File: src/rtl/mod6_mon_pkg.sv
// Shared types and helpers for the mod-6 counter monitor.
// The optional hold check is enabled with the macro MOD6_MON_HOLD_CHECK_EN.
package mod6_mon_pkg;

  typedef enum logic [1:0] {
    UNLOCKED = 2'd0,
    LOCKED   = 2'd1,
    FAULT    = 2'd2
  } mon_state_t;

  localparam int         MOD_N   = 6;
  localparam logic [2:0] MAX_VAL = 3'd5;

  // Only the six codes 0..5 are reachable by a healthy counter.
  function automatic logic is_legal(input logic [2:0] q);
    return (q <= MAX_VAL);
  endfunction

endpackage

File: src/rtl/mod6_count_monitor_if.sv
// Bundle of counter-side observations and monitor status for mod6_count_monitor.
// All inputs are sampled on every rising clk edge; there is no backpressure, so no valid/ready pair exists.
interface mod6_count_monitor_if #(
  parameter int WRAP_W = 8,
  parameter int ERR_W  = 4
);
  import mod6_mon_pkg::*;

  logic              enable;
  logic              reverse;
  logic              load_evt;
  logic              clear;
  logic [2:0]        q;

  logic              locked;
  logic              fault;
  logic              err;
  logic [WRAP_W-1:0] up_wraps;
  logic [WRAP_W-1:0] dn_wraps;
  logic [ERR_W-1:0]  err_count;
  mon_state_t        state;

  modport master (
    output enable, reverse, load_evt, clear, q,
    input  locked, fault, err, up_wraps, dn_wraps, err_count, state
  );

  modport slave (
    input  enable, reverse, load_evt, clear, q,
    output locked, fault, err, up_wraps, dn_wraps, err_count, state
  );

endinterface

File: src/rtl/mod6_next.sv
// Combinational mod-6 successor: up 5->0 else +1, down 0->5 else -1.
module mod6_next
  import mod6_mon_pkg::*;
(
  input  logic [2:0] val,
  input  logic       rev,
  output logic [2:0] nxt
);

  always_comb begin
    nxt = 3'd0;
    if (rev) begin
      nxt = (val == 3'd0) ? MAX_VAL : (val - 3'd1);
    end else begin
      nxt = (val >= MAX_VAL) ? 3'd0 : (val + 3'd1);
    end
  end

endmodule

File: src/rtl/mod6_count_monitor.sv
// Locks onto a mod-6 up/down counter and checks each transition; counts wraps and errors.
// Optional: define MOD6_MON_HOLD_CHECK_EN to flag any q change while the counter was disabled.
module mod6_count_monitor
  import mod6_mon_pkg::*;
#(
  parameter int WRAP_W = 8,
  parameter int ERR_W  = 4
) (
  input  logic                 clk,
  input  logic                 reset_n,
  mod6_count_monitor_if.slave  bus
);

  localparam logic [WRAP_W-1:0] WRAP_ONE = WRAP_W'(1);
  localparam logic [ERR_W-1:0]  ERR_ONE  = ERR_W'(1);
  localparam logic [ERR_W-1:0]  ERR_MAX  = {ERR_W{1'b1}};

  mon_state_t        state, next_state;
  logic [2:0]        prev_q;
  logic              prev_en;
  logic              prev_rev;
  logic              err_r;
  logic [WRAP_W-1:0] up_r, dn_r;
  logic [ERR_W-1:0]  errc_r;

  logic [2:0] nxt_q;
  logic [2:0] exp_q;
  logic       q_ok;
  logic       violation;
  logic       up_hit;
  logic       dn_hit;

  mod6_next u_next (
    .val (prev_q),
    .rev (prev_rev),
    .nxt (nxt_q)
  );

  assign exp_q = prev_en ? nxt_q : prev_q;

  always_comb begin
    next_state = state;
    violation  = 1'b0;
    up_hit     = 1'b0;
    dn_hit     = 1'b0;
    q_ok       = is_legal(bus.q) && (bus.q == exp_q);
`ifndef MOD6_MON_HOLD_CHECK_EN
    // A disabled counter that moves anyway is simply re-tracked from its new value.
    if (!prev_en && is_legal(bus.q)) q_ok = 1'b1;
`endif

    case (state)
      UNLOCKED: begin
        if (is_legal(bus.q)) next_state = LOCKED;
      end
      LOCKED: begin
        if (!q_ok) begin
          violation  = 1'b1;
          next_state = FAULT;
        end else begin
          up_hit = prev_en && !prev_rev && (prev_q == MAX_VAL) && (bus.q == 3'd0);
          dn_hit = prev_en &&  prev_rev && (prev_q == 3'd0) && (bus.q == MAX_VAL);
        end
      end
      FAULT:   next_state = FAULT;
      default: next_state = UNLOCKED;
    endcase

    // clear outranks load_evt, which outranks the check; both suppress err and wraps.
    if (bus.clear || bus.load_evt) begin
      next_state = UNLOCKED;
      violation  = 1'b0;
      up_hit     = 1'b0;
      dn_hit     = 1'b0;
    end
  end

  always_ff @(posedge clk or negedge reset_n) begin
    if (!reset_n) begin
      state    <= UNLOCKED;
      prev_q   <= 3'd0;
      prev_en  <= 1'b0;
      prev_rev <= 1'b0;
      err_r    <= 1'b0;
      up_r     <= '0;
      dn_r     <= '0;
      errc_r   <= '0;
    end else begin
      state    <= next_state;
      prev_q   <= bus.q;
      prev_en  <= bus.enable;
      prev_rev <= bus.reverse;
      err_r    <= violation;
      if (bus.clear) begin
        up_r   <= '0;
        dn_r   <= '0;
        errc_r <= '0;
      end else begin
        if (up_hit) up_r <= up_r + WRAP_ONE;
        if (dn_hit) dn_r <= dn_r + WRAP_ONE;
        if (violation && (errc_r != ERR_MAX)) errc_r <= errc_r + ERR_ONE;
      end
    end
  end

  assign bus.locked    = (state == LOCKED);
  assign bus.fault     = (state == FAULT);
  assign bus.err       = err_r;
  assign bus.up_wraps  = up_r;
  assign bus.dn_wraps  = dn_r;
  assign bus.err_count = errc_r;
  assign bus.state     = state;

endmodule

File: src/flat_wrapper.sv
// flat-port wrapper written by rule: the top's interface ports become plain ports
module mod6_count_monitor_flat import mod6_mon_pkg::*;
#(
  parameter int WRAP_W = 8,
  parameter int ERR_W  = 4
)
  (clk, reset_n, bus_enable, bus_reverse, bus_load_evt, bus_clear, bus_q, bus_locked, bus_fault, bus_err, bus_up_wraps, bus_dn_wraps, bus_err_count, bus_state);
  mod6_count_monitor_if #(.WRAP_W(WRAP_W), .ERR_W(ERR_W)) bus_i ();
  input  logic clk;
  input  logic reset_n;
  input wire logic [$bits(bus_i.enable)-1:0] bus_enable;
  input wire logic [$bits(bus_i.reverse)-1:0] bus_reverse;
  input wire logic [$bits(bus_i.load_evt)-1:0] bus_load_evt;
  input wire logic [$bits(bus_i.clear)-1:0] bus_clear;
  input wire logic [$bits(bus_i.q)-1:0] bus_q;
  output wire logic [$bits(bus_i.locked)-1:0] bus_locked;
  output wire logic [$bits(bus_i.fault)-1:0] bus_fault;
  output wire logic [$bits(bus_i.err)-1:0] bus_err;
  output wire logic [$bits(bus_i.up_wraps)-1:0] bus_up_wraps;
  output wire logic [$bits(bus_i.dn_wraps)-1:0] bus_dn_wraps;
  output wire logic [$bits(bus_i.err_count)-1:0] bus_err_count;
  output wire logic [$bits(bus_i.state)-1:0] bus_state;
  assign bus_i.enable = bus_enable;
  assign bus_i.reverse = bus_reverse;
  assign bus_i.load_evt = bus_load_evt;
  assign bus_i.clear = bus_clear;
  assign bus_i.q = bus_q;
  assign bus_locked = bus_i.locked;
  assign bus_fault = bus_i.fault;
  assign bus_err = bus_i.err;
  assign bus_up_wraps = bus_i.up_wraps;
  assign bus_dn_wraps = bus_i.dn_wraps;
  assign bus_err_count = bus_i.err_count;
  assign bus_state = bus_i.state;
  mod6_count_monitor #(.WRAP_W(WRAP_W), .ERR_W(ERR_W)) u_core (.clk(clk), .reset_n(reset_n), .bus(bus_i));
endmodule
File: config.mk
export PLATFORM = ihp-sg13g2
export DESIGN_NAME = mod6_count_monitor_flat
export DESIGN_NICKNAME = d
export VERILOG_FILES = /design/src/rtl/mod6_mon_pkg.sv /design/src/rtl/mod6_count_monitor_if.sv /design/src/rtl/mod6_next.sv /design/src/rtl/mod6_count_monitor.sv /design/src/flat_wrapper.sv
export SDC_FILE = /design/constraint.sdc
export NUM_CORES = 1
export LEC_CHECK = 0
export BUFFER_PORTS_ARGS = -buffer_cell sg13g2_buf_4
export CORE_ASPECT_RATIO = 1.5
export CORE_MARGIN = 18
export CORE_UTILIZATION = 32
export CTS_CLUSTER_SIZE = 4
export DETAILED_ROUTE_END_ITERATION = 16
export SETUP_SLACK_MARGIN = 0.05
export SLEW_MARGIN = 25
export SYNTH_ARGS = -nofsm -noshare
export SYNTH_HDL_FRONTEND = slang
export SYNTH_HIERARCHICAL = 1
export SYNTH_SLANG_ARGS = --single-unit
File: constraint.sdc
create_clock -name clk -period 1.55 [get_ports clk]
set_input_delay 0.155 -clock clk [delete_from_list [all_inputs] [get_ports clk]]
set_output_delay 0.155 -clock clk [all_outputs]
set_load 0.01 [all_outputs]
==> results of run 1 <==
[cells by family after synthesis]
group                  synth area share, %
AND/OR/NAND/NOR                      28.71
AO/OA/AOI/OAI                        13.86
flip-flops                           50.37
multiplexers                         2.665
buffers and inverters                1.732
XOR/XNOR                             2.665
[layer usage]
| layer | up-vias | GRT usage (%) | wire [um] |
|---|---|---|---|
| Metal5 | - | 0 | 0 |
| Metal4 | 0 | 0.05863 | 122 |
| Metal1 | 724 | - | - |
| Metal2 | 584 | 14.13 | 3366 |
| Metal3 | 32 | 5.712 | 1805 |
[report_power, final]
part / internal (uW) / switching (uW)
registers: 981 / 8.01
clock network: 120 / 154
logic: 45.2 / 47.8
[final timing paths]
kind / depth (start not counted) / slack, ns / startpoint / to
max: 10 / 0.07 / u_core/prev_q[1] / u_core/bus.up_wraps[4]
min: 1 / 0.04 / bus_reverse / u_core/prev_rev
max reg2reg: 10 / 0.07 / u_core/prev_q[1] / u_core/bus.up_wraps[4]
min reg2reg: 1 / 0.30 / u_core/bus.state[1] / u_core/bus.state[0]
max in group asynchronous: 3 / 0.97 / reset_n / u_core/bus.dn_wraps[3]
min in group asynchronous: 1 / 0.17 / reset_n / u_core/bus.err
[flip-flops by register name, summed over array words and instances (netlist names)]
| signal | flops |
|---|---|
| u_core/bus.dn_wraps | 8 |
| u_core/bus.up_wraps | 8 |
| u_core/bus.err_count | 4 |
| u_core/prev_q | 3 |
| u_core/bus.state | 2 |
| u_core/bus.err | 1 |
| u_core/prev_en | 1 |
| u_core/prev_rev | 1 |
[cells in the mapped netlist (4+ instances only)]
master | n | area share [%]
a21o_1 | 7 | 3.3
a21oi_1 | 18 | 6.0
dfrbpq_1 | 28 | 50
inv_1 | 6 | 1.2
mux2_1 | 4 | 2.7
nand2_1 | 12 | 3.2
nand2b_1 | 7 | 2.3
nand3_1 | 13 | 4.3
nand4_1 | 4 | 1.6
nor2_1 | 9 | 2.4
nor2b_1 | 6 | 2.0
o21ai_1 | 11 | 3.7
or2_1 | 5 | 1.7
or3_1 | 5 | 2.3
[metrics by stage]
step,hold WS [ns],utilization [%],total power (uW)
2_1_floorplan,0.1872,-,1040
3_3_place_gp,0.2473,39.83,1086
3_5_place_dp,0.2469,39.83,1086
4_1_cts,0.03453,40.74,1354
5_1_grt,0.01396,42.26,1407
6_report,0.04071,42.26,1356
[worst register-to-register path, stage by stage, from the launching register on]
cell and delay [ns]:
dfrbpq_2 0.22, buf_8 0.09, o21ai_1 0.09, nand3_1 0.09, mux2_1 0.13, mux2_1 0.14
and3_2 0.18, buf_2 0.10, nand4_1 0.12, xor2_1 0.13, nor2_1 0.06
[what timing repair did]
| item | 4_1_cts | 5_1_grt |
|---|---|---|
| gates cloned | 0 | 0 |
| gates resized for setup | 2 | 9 |
| pin swaps | 0 | 6 |
| setup endpoints to repair | 10 | 18 |
| setup buffers | 0 | 10 |
| hold buffers | 0 | 0 |
[area by class of cell]
type                    count  area [um^2]
fillers                   531         4739
flip-flops and latches     28         1379
multi-input cells         127         1312
repair buffers             54        673.1
clock buffers               5        72.58
inverters                   6        32.66
==> metrics.md, run 1 <==
| Metric | Value |
|---|---|
| Pwr Density | `390.8 mW/mm^2` |
| Tap Count | `0` |
| Clk sinks | `28` |
| Critical Path AT | `1.56 ns` |
| Maxcap violations | `0` |
| Max stage delay on crit path | `0.22 ns` |
| Share of cells above drive strength 1 | `24.55%` |
| NumNets Final | `231` |
| Cell area after synthesis | `0.002723 mm^2` |
| Die area | `0.01659 mm^2` |
| Detailed placement HPWL | `4009 um` |
| Layout area overhead | `27.38%` |
| TritonCTS clock tree | `built` |
| Net Count, Synth | `172` |
| CP Capture Type | `flip-flop` |
| Req. time, crit path | `1.63 ns` |
| Syn_area_per_cell | `16.71 um^2` |
| Worst-skew pair later-pin latency | `0.20 ns` |
| Rows | `29` |
| CTS clk-pin slew, worst paths | `0.05 ns` |
| IO Count | `34` |
| Starting Density | `33.18%` |
| Gpl congestion | `0.4669` |
| Critical path buffers and inverters | `2` |
| CP max FO | `6` |
| Global-route wire length before repair | `8488 um` |
| WL final | `5294 um` |
| Vias in the first global route | `1,304` |
| Pre-CTS setup slack | `0.03164 ns` |
| DR vias | `1,340` |
| Final Hold Viols | `0` |
| Worst hold path type | `in2reg` |
| Clock root buffer | `buf_4` |
| WL/cell | `24.06 um` |
| Most common cell after layout, fill and taps aside | `buf_4` |
| Post-synth top flop | `dfrbpq_1` |
| Most frequent cells in the layout | `39 x buf_4, 24 x dfrbpq_1, 17 x a21oi_1, 17 x buf_1, 13 x nand3_1` |
| Pins over their slew limit | `0` |
| Finished Cell Area | `0.003469 mm^2` |
| Dpl cells | `205` |
| Grt total ovfl | `0` |
| Cell mode on critical path | `mux2_1` |
| Post-synthesis register bit count | `28` |
| Routed Antenna Nets | `0` |
| Die width | `111.3 um` |
| Minimum clock period | `1.477 ns` |
| Clock Path Buffers | `2` |
| Drt initial violations | `108` |
| Yosys warnings | `5` |
| Post-DP Area | `0.003270 mm^2` |
| Total track usage | `4.687%` |
| Maximum VDD drop | `0.004223 V` |
| Status | `finished, final reports clean` |
| Final setup violation count | `0` |
| Critical path's top delay family | `simple AND/OR/NAND/NOR gates` |
| Initial antenna violation count | `0` |
| Relative slew margins | `90.47%` |
| Buffers added on ports | `33` |
| Via density | `6.091` |
| Sequential share of the synthesized area | `50.37%` |
| Setup TNS | `0 ns` |
| Setup CP Type | `reg2reg` |
| Startpoint Class | `flip-flop` |
| Residual DRC count | `0` |
| Final std cells w/o fill | `220` |
| ANT cells | `0` |
| RSZ-0062 raised after global routing | `true` |
| Crit-path slowest cell | `dfrbpq_2` |
| Tightest Pin Transition | `0.2390 ns` |
| Max Freq | `677.2 MHz` |
| Core box area | `0.008208 mm^2` |
| Pre-Repair DR Iteration Count | `4` |
| Synth cell types | `29` |
| Htree depth | `2` |
| Clk_skew | `0.003785 ns` |
| Leak | `0.3098 uW` |
| Chip height | `149.0 um` |
| Cells after Synth | `163` |
| CP cell instances | `buf_8, o21ai_1, nand3_1, mux2_1, mux2_1, and3_2, buf_2, nand4_1, xor2_1, nor2_1` |
| Num CTS Buffers | `5` |
| Final worst-path cycle share | `95.28%` |
| Largest net degree at the start of global routing | `9` |
| Pins over their fanout limit | `0` |
| Final worst setup slack | `0.07324 ns` |
No activity file was read; power rests on OpenSTA's default activity.
==> run 2: changes to the inputs <==
- ABC_CLOCK_PERIOD_IN_PS: default -> 1550
- CELL_PAD_IN_SITES_DETAIL_PLACEMENT: default -> 1
- CELL_PAD_IN_SITES_GLOBAL_PLACEMENT: default -> 1
- CTS_CLUSTER_SIZE: 4 -> 6
- PLACE_DENSITY_LB_ADDON: default -> 0.1
==> metrics.md, run 2 (same netlist as run 1, synthesis figures left out) <==
| Metric | Value |
|---|---|
| Maximum VDD drop | `0.002427 V (-43%)` |
| Clk sinks | `28 (unchanged)` |
| Final setup violation count | `1 (+1)` |
| Net Sw Frac | `16.08% (+0.61 points)` |
| Largest net degree at the start of global routing | `9 (unchanged)` |
| Final worst setup slack | `-0.01005 ns (-0.08329 ns)` |
| Rows | `29 (unchanged)` |
| Hold buffers post-CTS | `0 (unchanged)` |
| Buffers added on ports | `33 (unchanged)` |
| Leak | `0.2898 uW (-6.4%)` |
| Worst-skew pair later-pin latency | `0.20 ns (about the same)` |
| Most common cell after layout, fill and taps aside | `buf_4` |
| Pins over their slew limit | `0 (unchanged)` |
| Worst hold path type | `in2reg` |
| WL final | `6268 um (+18%)` |
| Internal | `1145 uW (about the same)` |
| CP Capture Type | `flip-flop` |
| Pre-Repair DR Iteration Count | `4 (unchanged)` |
| Pre-CTS setup slack | `-0.05393 ns (-0.08557 ns)` |
| Finished Cell Area | `0.003507 mm^2 (+1.1%)` |
| Maxcap violations | `0 (unchanged)` |
| Pins over their fanout limit | `0 (unchanged)` |
| Sequential power share | `72.4% (-0.5 points)` |
| Status | `finished, violations left` |
| Gpl congestion | `0.4882 (+4.6%)` |
| CTS clk-pin slew, worst paths | `0.05 ns (about the same)` |
| CP max FO | `6 (unchanged)` |
| Setup TNS | `-0.01005 ns (-0.01005 ns)` |
| Starting Density | `33.18% (unchanged)` |
| Num CTS Buffers | `5 (unchanged)` |
| Max Freq | `641.0 MHz (-5.3%)` |
| Detailed placement HPWL | `4785 um (+19%)` |
| Clk_skew | `0.004186 ns (+0.0004006 ns)` |
| NumNets Final | `236 (+2.2%)` |
| Startpoint Class | `flip-flop` |
| Req. time, crit path | `1.63 ns (about the same)` |
| Layout area overhead | `28.78%` |
| Final Hold Viols | `0 (unchanged)` |
| Minimum clock period | `1.560 ns (+0.08329 ns)` |
| Clock root buffer | `buf_4` |
| Setup CP Type | `reg2reg` |
| Tap Count | `0 (unchanged)` |
| Relative slew margins | `90.13% (-0.34 points)` |
| Chip height | `149.0 um (unchanged)` |
| Dpl cells | `207 (+0.98%)` |
| Die area | `0.01659 mm^2 (unchanged)` |
| IO Count | `34 (unchanged)` |
| Share of cells above drive strength 1 | `28.44% (+3.9 points)` |
| Routed Antenna Nets | `0 (unchanged)` |
| ANT cells | `0 (unchanged)` |
| Post-DP Area | `0.003282 mm^2 (+0.39%)` |
| Violated checks | `negative setup slack` |
| Most frequent cells in the layout | `38 x buf_4, 24 x dfrbpq_1, 18 x buf_1` |
| Residual DRC count | `0 (unchanged)` |
| Fin util | `42.73% (+0.46 points)` |
| RSZ-0062 raised after global routing | `true` |
| Final worst-path cycle share | `100.6% (+5.4 points)` |
| Htree depth | `2 (unchanged)` |
| Global-route wire length before repair | `9878 um (+16%)` |
| Reg2reg setup slack | `-0.01 ns (-0.08 ns)` |
| DR vias | `1,422 (+6.1%)` |
| Initial antenna violation count | `0 (unchanged)` |
| Grt total ovfl | `0 (unchanged)` |
| Sw Pwr | `219.6 uW (+4.7%)` |
| Drt initial violations | `94 (-13%)` |
| Core box area | `0.008208 mm^2 (unchanged)` |
| Die width | `111.3 um (unchanged)` |
| Clock network power share | `20.6% (+0.4 points)` |
| Tightest Pin Transition | `0.2476 ns (+0.008595 ns)` |
| Total track usage | `5.422% (+0.74 points)` |
| Via density | `6.320 (+3.8%)` |
| Logic pwr share | `7.0% (about the same)` |
| TritonCTS clock tree | `built` |
| Clock Path Buffers | `2 (unchanged)` |
| WL/cell | `27.86 um (+16%)` |
| Pwr Density | `389.2 mW/mm^2 (-0.41%)` |
| Critical Path AT | `1.64 ns (+0.08 ns)` |
| Final std cells w/o fill | `225 (+2.3%)` |
| Vias in the first global route | `1,489 (+14%)` |
==> run 2: repair_timing <==
action / CTS / global route
pin swaps: 2 / 7
cloned: 0 / 0
gates resized for setup: 6 / 15
setup buffers: 8 / 5
endpoints found under the setup margin: 15 / 18
==> run 2: path summary, 6_finish.rpt <==
| check | startpoint | endpoint | depth (start not counted) |
|---|---|---|---|
| worst max register to register | u_core/prev_q[2] | u_core/bus.up_wraps[4] | 10 |
| max in group asynchronous | reset_n | u_core/bus.dn_wraps[5] | 2 |
| worst min-delay path | bus_reverse | u_core/prev_rev | 1 |
| worst max-delay path | u_core/prev_q[2] | u_core/bus.up_wraps[4] | 10 |
| min in group asynchronous | reset_n | u_core/bus.up_wraps[6] | 1 |
| worst min register to register | u_core/bus.state[1] | u_core/bus.state[0] | 1 |
==> run 2: area by class of cell <==
class	count	area [um^2]
fill	588	4701
sequential	28	1379
multi-input combinational	127	1341
timing repair buffer	59	682.2
clock buffer	5	72.58
inverter	6	32.66
==> run 2: per-stage QoR <==
step / total power [uW] / hold slack [ns]
final: 1365 / 0.03899
after global routing: 1414 / 0.01465
after CTS: 1369 / 0.03139
after detailed placement: 1088 / 0.2477
after global placement: 1085 / 0.2472
after floorplan: 1040 / 0.1872
==> run 2: power by group through the flow <==
stage / Sequential (uW) / Clock, uW / Combinational (uW)
2_1_floorplan: 1000 / 0 / 39.2
3_3_place_gp: 1000 / 0 / 84.5
3_5_place_dp: 1000 / 0 / 87.1
4_1_cts: 987 / 291 / 91.3
5_1_grt: 988 / 320 / 105
6_report: 989 / 281 / 95.7
==> run 2: worst max-delay path, stage by stage (launching register included) <==
cell      delay [ns]
dfrbpq_2        0.21
nor2b_2         0.10
o21ai_1         0.11
nand3_1         0.10
mux2_1          0.15
mux2_1          0.14
and3_2          0.19
buf_2           0.11
nand4_1         0.14
xor2_1          0.13
nor2_1          0.06
==> run 2: metal layers <==
layer	share of wire [%]	vias up	routed length, um	global-route usage, %
Metal3	37	17	2332	6.998
Metal1	-	729	-	-
Metal4	0.81	0	51	0
Metal5	0	-	0	0
Metal2	62	676	3884	15.89
==> run 3: changes to the inputs <==
- SETUP_SLACK_MARGIN: 0.05 -> default
==> metrics.md, run 3 (same netlist as run 1, synthesis figures left out) <==
| Metric | Value |
|---|---|
| CP Capture Type | `flip-flop` |
| TritonCTS clock tree | `built` |
| Sequential power share | `72.4% (about the same)` |
| Most frequent cells in the layout | `38 x buf_4, 25 x dfrbpq_1, 20 x buf_1` |
| Largest net degree at the start of global routing | `9 (unchanged)` |
| Initial antenna violation count | `0 (unchanged)` |
| Chip height | `149.0 um (unchanged)` |
| Share of cells above drive strength 1 | `25.56% (-2.9 points)` |
| Die width | `111.3 um (unchanged)` |
| Worst-skew pair later-pin latency | `0.20 ns (about the same)` |
| Routed Antenna Nets | `0 (unchanged)` |
| IO Count | `34 (unchanged)` |
| Final worst setup slack | `-0.01544 ns (-0.005383 ns)` |
| Pins over their fanout limit | `0 (unchanged)` |
| Dpl cells | `207 (unchanged)` |
| Worst r2r path cells | `10 (unchanged)` |
| Setup TNS | `-0.02415 ns (-0.01410 ns)` |
| Net Sw Frac | `16.21% (+0.13 points)` |
| Final std cells w/o fill | `223 (-0.89%)` |
| Tap Count | `0 (unchanged)` |
| Critical Path AT | `1.65 ns (about the same)` |
| Pre-Repair DR Iteration Count | `4 (unchanged)` |
| Power, Total | `1365 uW (about the same)` |
| WL final | `6280 um (+0.19%)` |
| Finished Cell Area | `0.003473 mm^2 (-0.98%)` |
| Clock Path Buffers | `2 (unchanged)` |
| Maximum VDD drop | `0.002445 V (+0.72%)` |
| Violated checks | `negative setup slack` |
| RSZ-0062 raised after global routing | `true` |
| Num CTS Buffers | `5 (unchanged)` |
| DR vias | `1,420 (-0.14%)` |
| Post-DP Area | `0.003282 mm^2 (unchanged)` |
| HP Start | `bus_reverse` |
| Clock network power share | `20.7% (about the same)` |
| Layout area overhead | `27.51%` |
| Rows | `29 (unchanged)` |
| Pwr Density | `393.0 mW/mm^2 (+0.97%)` |
| Internal | `1143 uW (-0.17%)` |
| FILL cells | `588 (unchanged)` |
| Final worst-path cycle share | `101.0% (+0.35 points)` |
| Buffers added on ports | `33 (unchanged)` |
| Worst hold path stage count | `1 (unchanged)` |
| Grt total ovfl | `0 (unchanged)` |
| Core box area | `0.008208 mm^2 (unchanged)` |
| Die area | `0.01659 mm^2 (unchanged)` |
| WL/cell | `28.16 um (+1.1%)` |
| Global-route wire length before repair | `9633 um (-2.5%)` |
| Max Freq | `638.8 MHz (-0.34%)` |
| Drt initial violations | `94 (unchanged)` |
| Hold slack | `0.03961 ns (+0.0006229 ns)` |
| Final Hold Viols | `0 (unchanged)` |
| Most common cell after layout, fill and taps aside | `buf_4` |
| Logic pwr share | `6.9% (about the same)` |
| Detailed placement HPWL | `4785 um (unchanged)` |
| Final setup violation count | `2 (+1)` |
| Total track usage | `5.327% (-0.094 points)` |
| Residual DRC count | `0 (unchanged)` |
| Minimum clock period | `1.565 ns (+0.005383 ns)` |
| Pins over their slew limit | `0 (unchanged)` |
| Hold buffers post-CTS | `0 (unchanged)` |
| Leak | `0.2927 uW (+0.99%)` |
| CP max FO | `6 (unchanged)` |
| Hold-critical path endpoint | `u_core/prev_rev` |
| Clock root buffer | `buf_4` |
| Gpl congestion | `0.4882 (unchanged)` |
| R2R Path End | `u_core/bus.up_wraps[4]` |
| Maxcap violations | `0 (unchanged)` |
| Worst hold path type | `in2reg` |
| Status | `finished, violations left` |
| CTS clk-pin slew, worst paths | `0.05 ns (about the same)` |
| Starting Density | `33.18% (unchanged)` |
| Relative slew margins | `89.70% (-0.42 points)` |
| Htree depth | `2 (unchanged)` |
| Req. time, crit path | `1.63 ns (about the same)` |
| Vias in the first global route | `1,432 (-3.8%)` |
| Clk_skew | `0.004792 ns (+0.0006058 ns)` |
| R2r startpoint | `u_core/prev_q[2]` |
| ANT cells | `0 (unchanged)` |
| NumNets Final | `234 (-0.85%)` |
| Tightest Pin Transition | `0.2582 ns (+0.01056 ns)` |
| Reg2reg setup slack | `-0.02 ns (about the same)` |
| Setup CP Type | `reg2reg` |
| Startpoint Class | `flip-flop` |
| Sw Pwr | `221.2 uW (+0.77%)` |
| Via density | `6.368 (+0.75%)` |
| Clk sinks | `28 (unchanged)` |
run 3: cell types whose count changed in the layout (fill, tap and decap cells not counted), sizes merged:
cell / change
buf: -2
run 3: worst max-delay path by stage:
stage / start / end / slack (ns) / cells past startpoint
2_1_floorplan: u_core/prev_q[2] / u_core/bus.up_wraps[5] / 0.10 / 10
3_3_place_gp: u_core/prev_q[2] / u_core/bus.up_wraps[4] / 0.05 / 10
3_5_place_dp: u_core/prev_q[2] / u_core/bus.up_wraps[4] / -0.05 / 10
4_1_cts: u_core/prev_q[2] / u_core/bus.up_wraps[4] / 0.006 / 10
5_1_grt: u_core/prev_rev / u_core/bus.up_wraps[0] / -0.12 / 10
6_report: u_core/prev_q[2] / u_core/bus.up_wraps[4] / -0.02 / 10
run 3: stage by stage:
stage,worst slack (ns),utilization (%)
floorplan,0.1029,-
global placement,0.04763,39.99
detailed placement,-0.05393,39.99
CTS,0.005514,40.92
global route,-0.1164,42.31
finish,-0.01544,42.31
run 3: area by class of cell:
cell class                 instances  area (um^2)  share of cell area, %
clock buffer                       5        72.58                  2.090
timing repair buffer              57        660.4                  19.02
multi-input combinational        127         1330                  38.30
sequential                        28         1377                  39.66
inverter                           6        32.66                 0.9404
run 3: repair_timing:
action	in CTS	in global routing
cloned	0	0
setup buffers	0	11
pin swaps	0	5
gates resized for setup	3	11
endpoints found under the setup margin	12	13
hold endpoints to repair	0	0
run 3: layer usage:
| metal | vias up | track usage (%) | wire, um |
|---|---|---|---|
| Metal5 | - | 0 | 0 |
| Metal1 | 726 | - | - |
| Metal4 | 0 | 0 | 86 |
| Metal2 | 675 | 15.74 | 3864 |
| Metal3 | 19 | 6.780 | 2328 |
run 3: critical path, cell delays in order (launching register included):
cell and delay (ns):
dfrbpq_2 0.21, nor2b_2 0.10, o21ai_1 0.12, nand3_1 0.11, mux2_1 0.14, mux2_1 0.15
and3_2 0.19, buf_2 0.11, nand4_1 0.13, xor2_1 0.13, nor2_1 0.06
run 3: power groups by stage:
stage | Clock [uW] | Sequential [uW] | Combinational, uW
final | 283 | 988 | 94.2
after global routing | 321 | 987 | 103
after CTS | 291 | 987 | 87.9
after detailed placement | 0 | 1000 | 87.1
after global placement | 0 | 1000 | 84.5
after floorplan | 0 | 1000 | 39.2
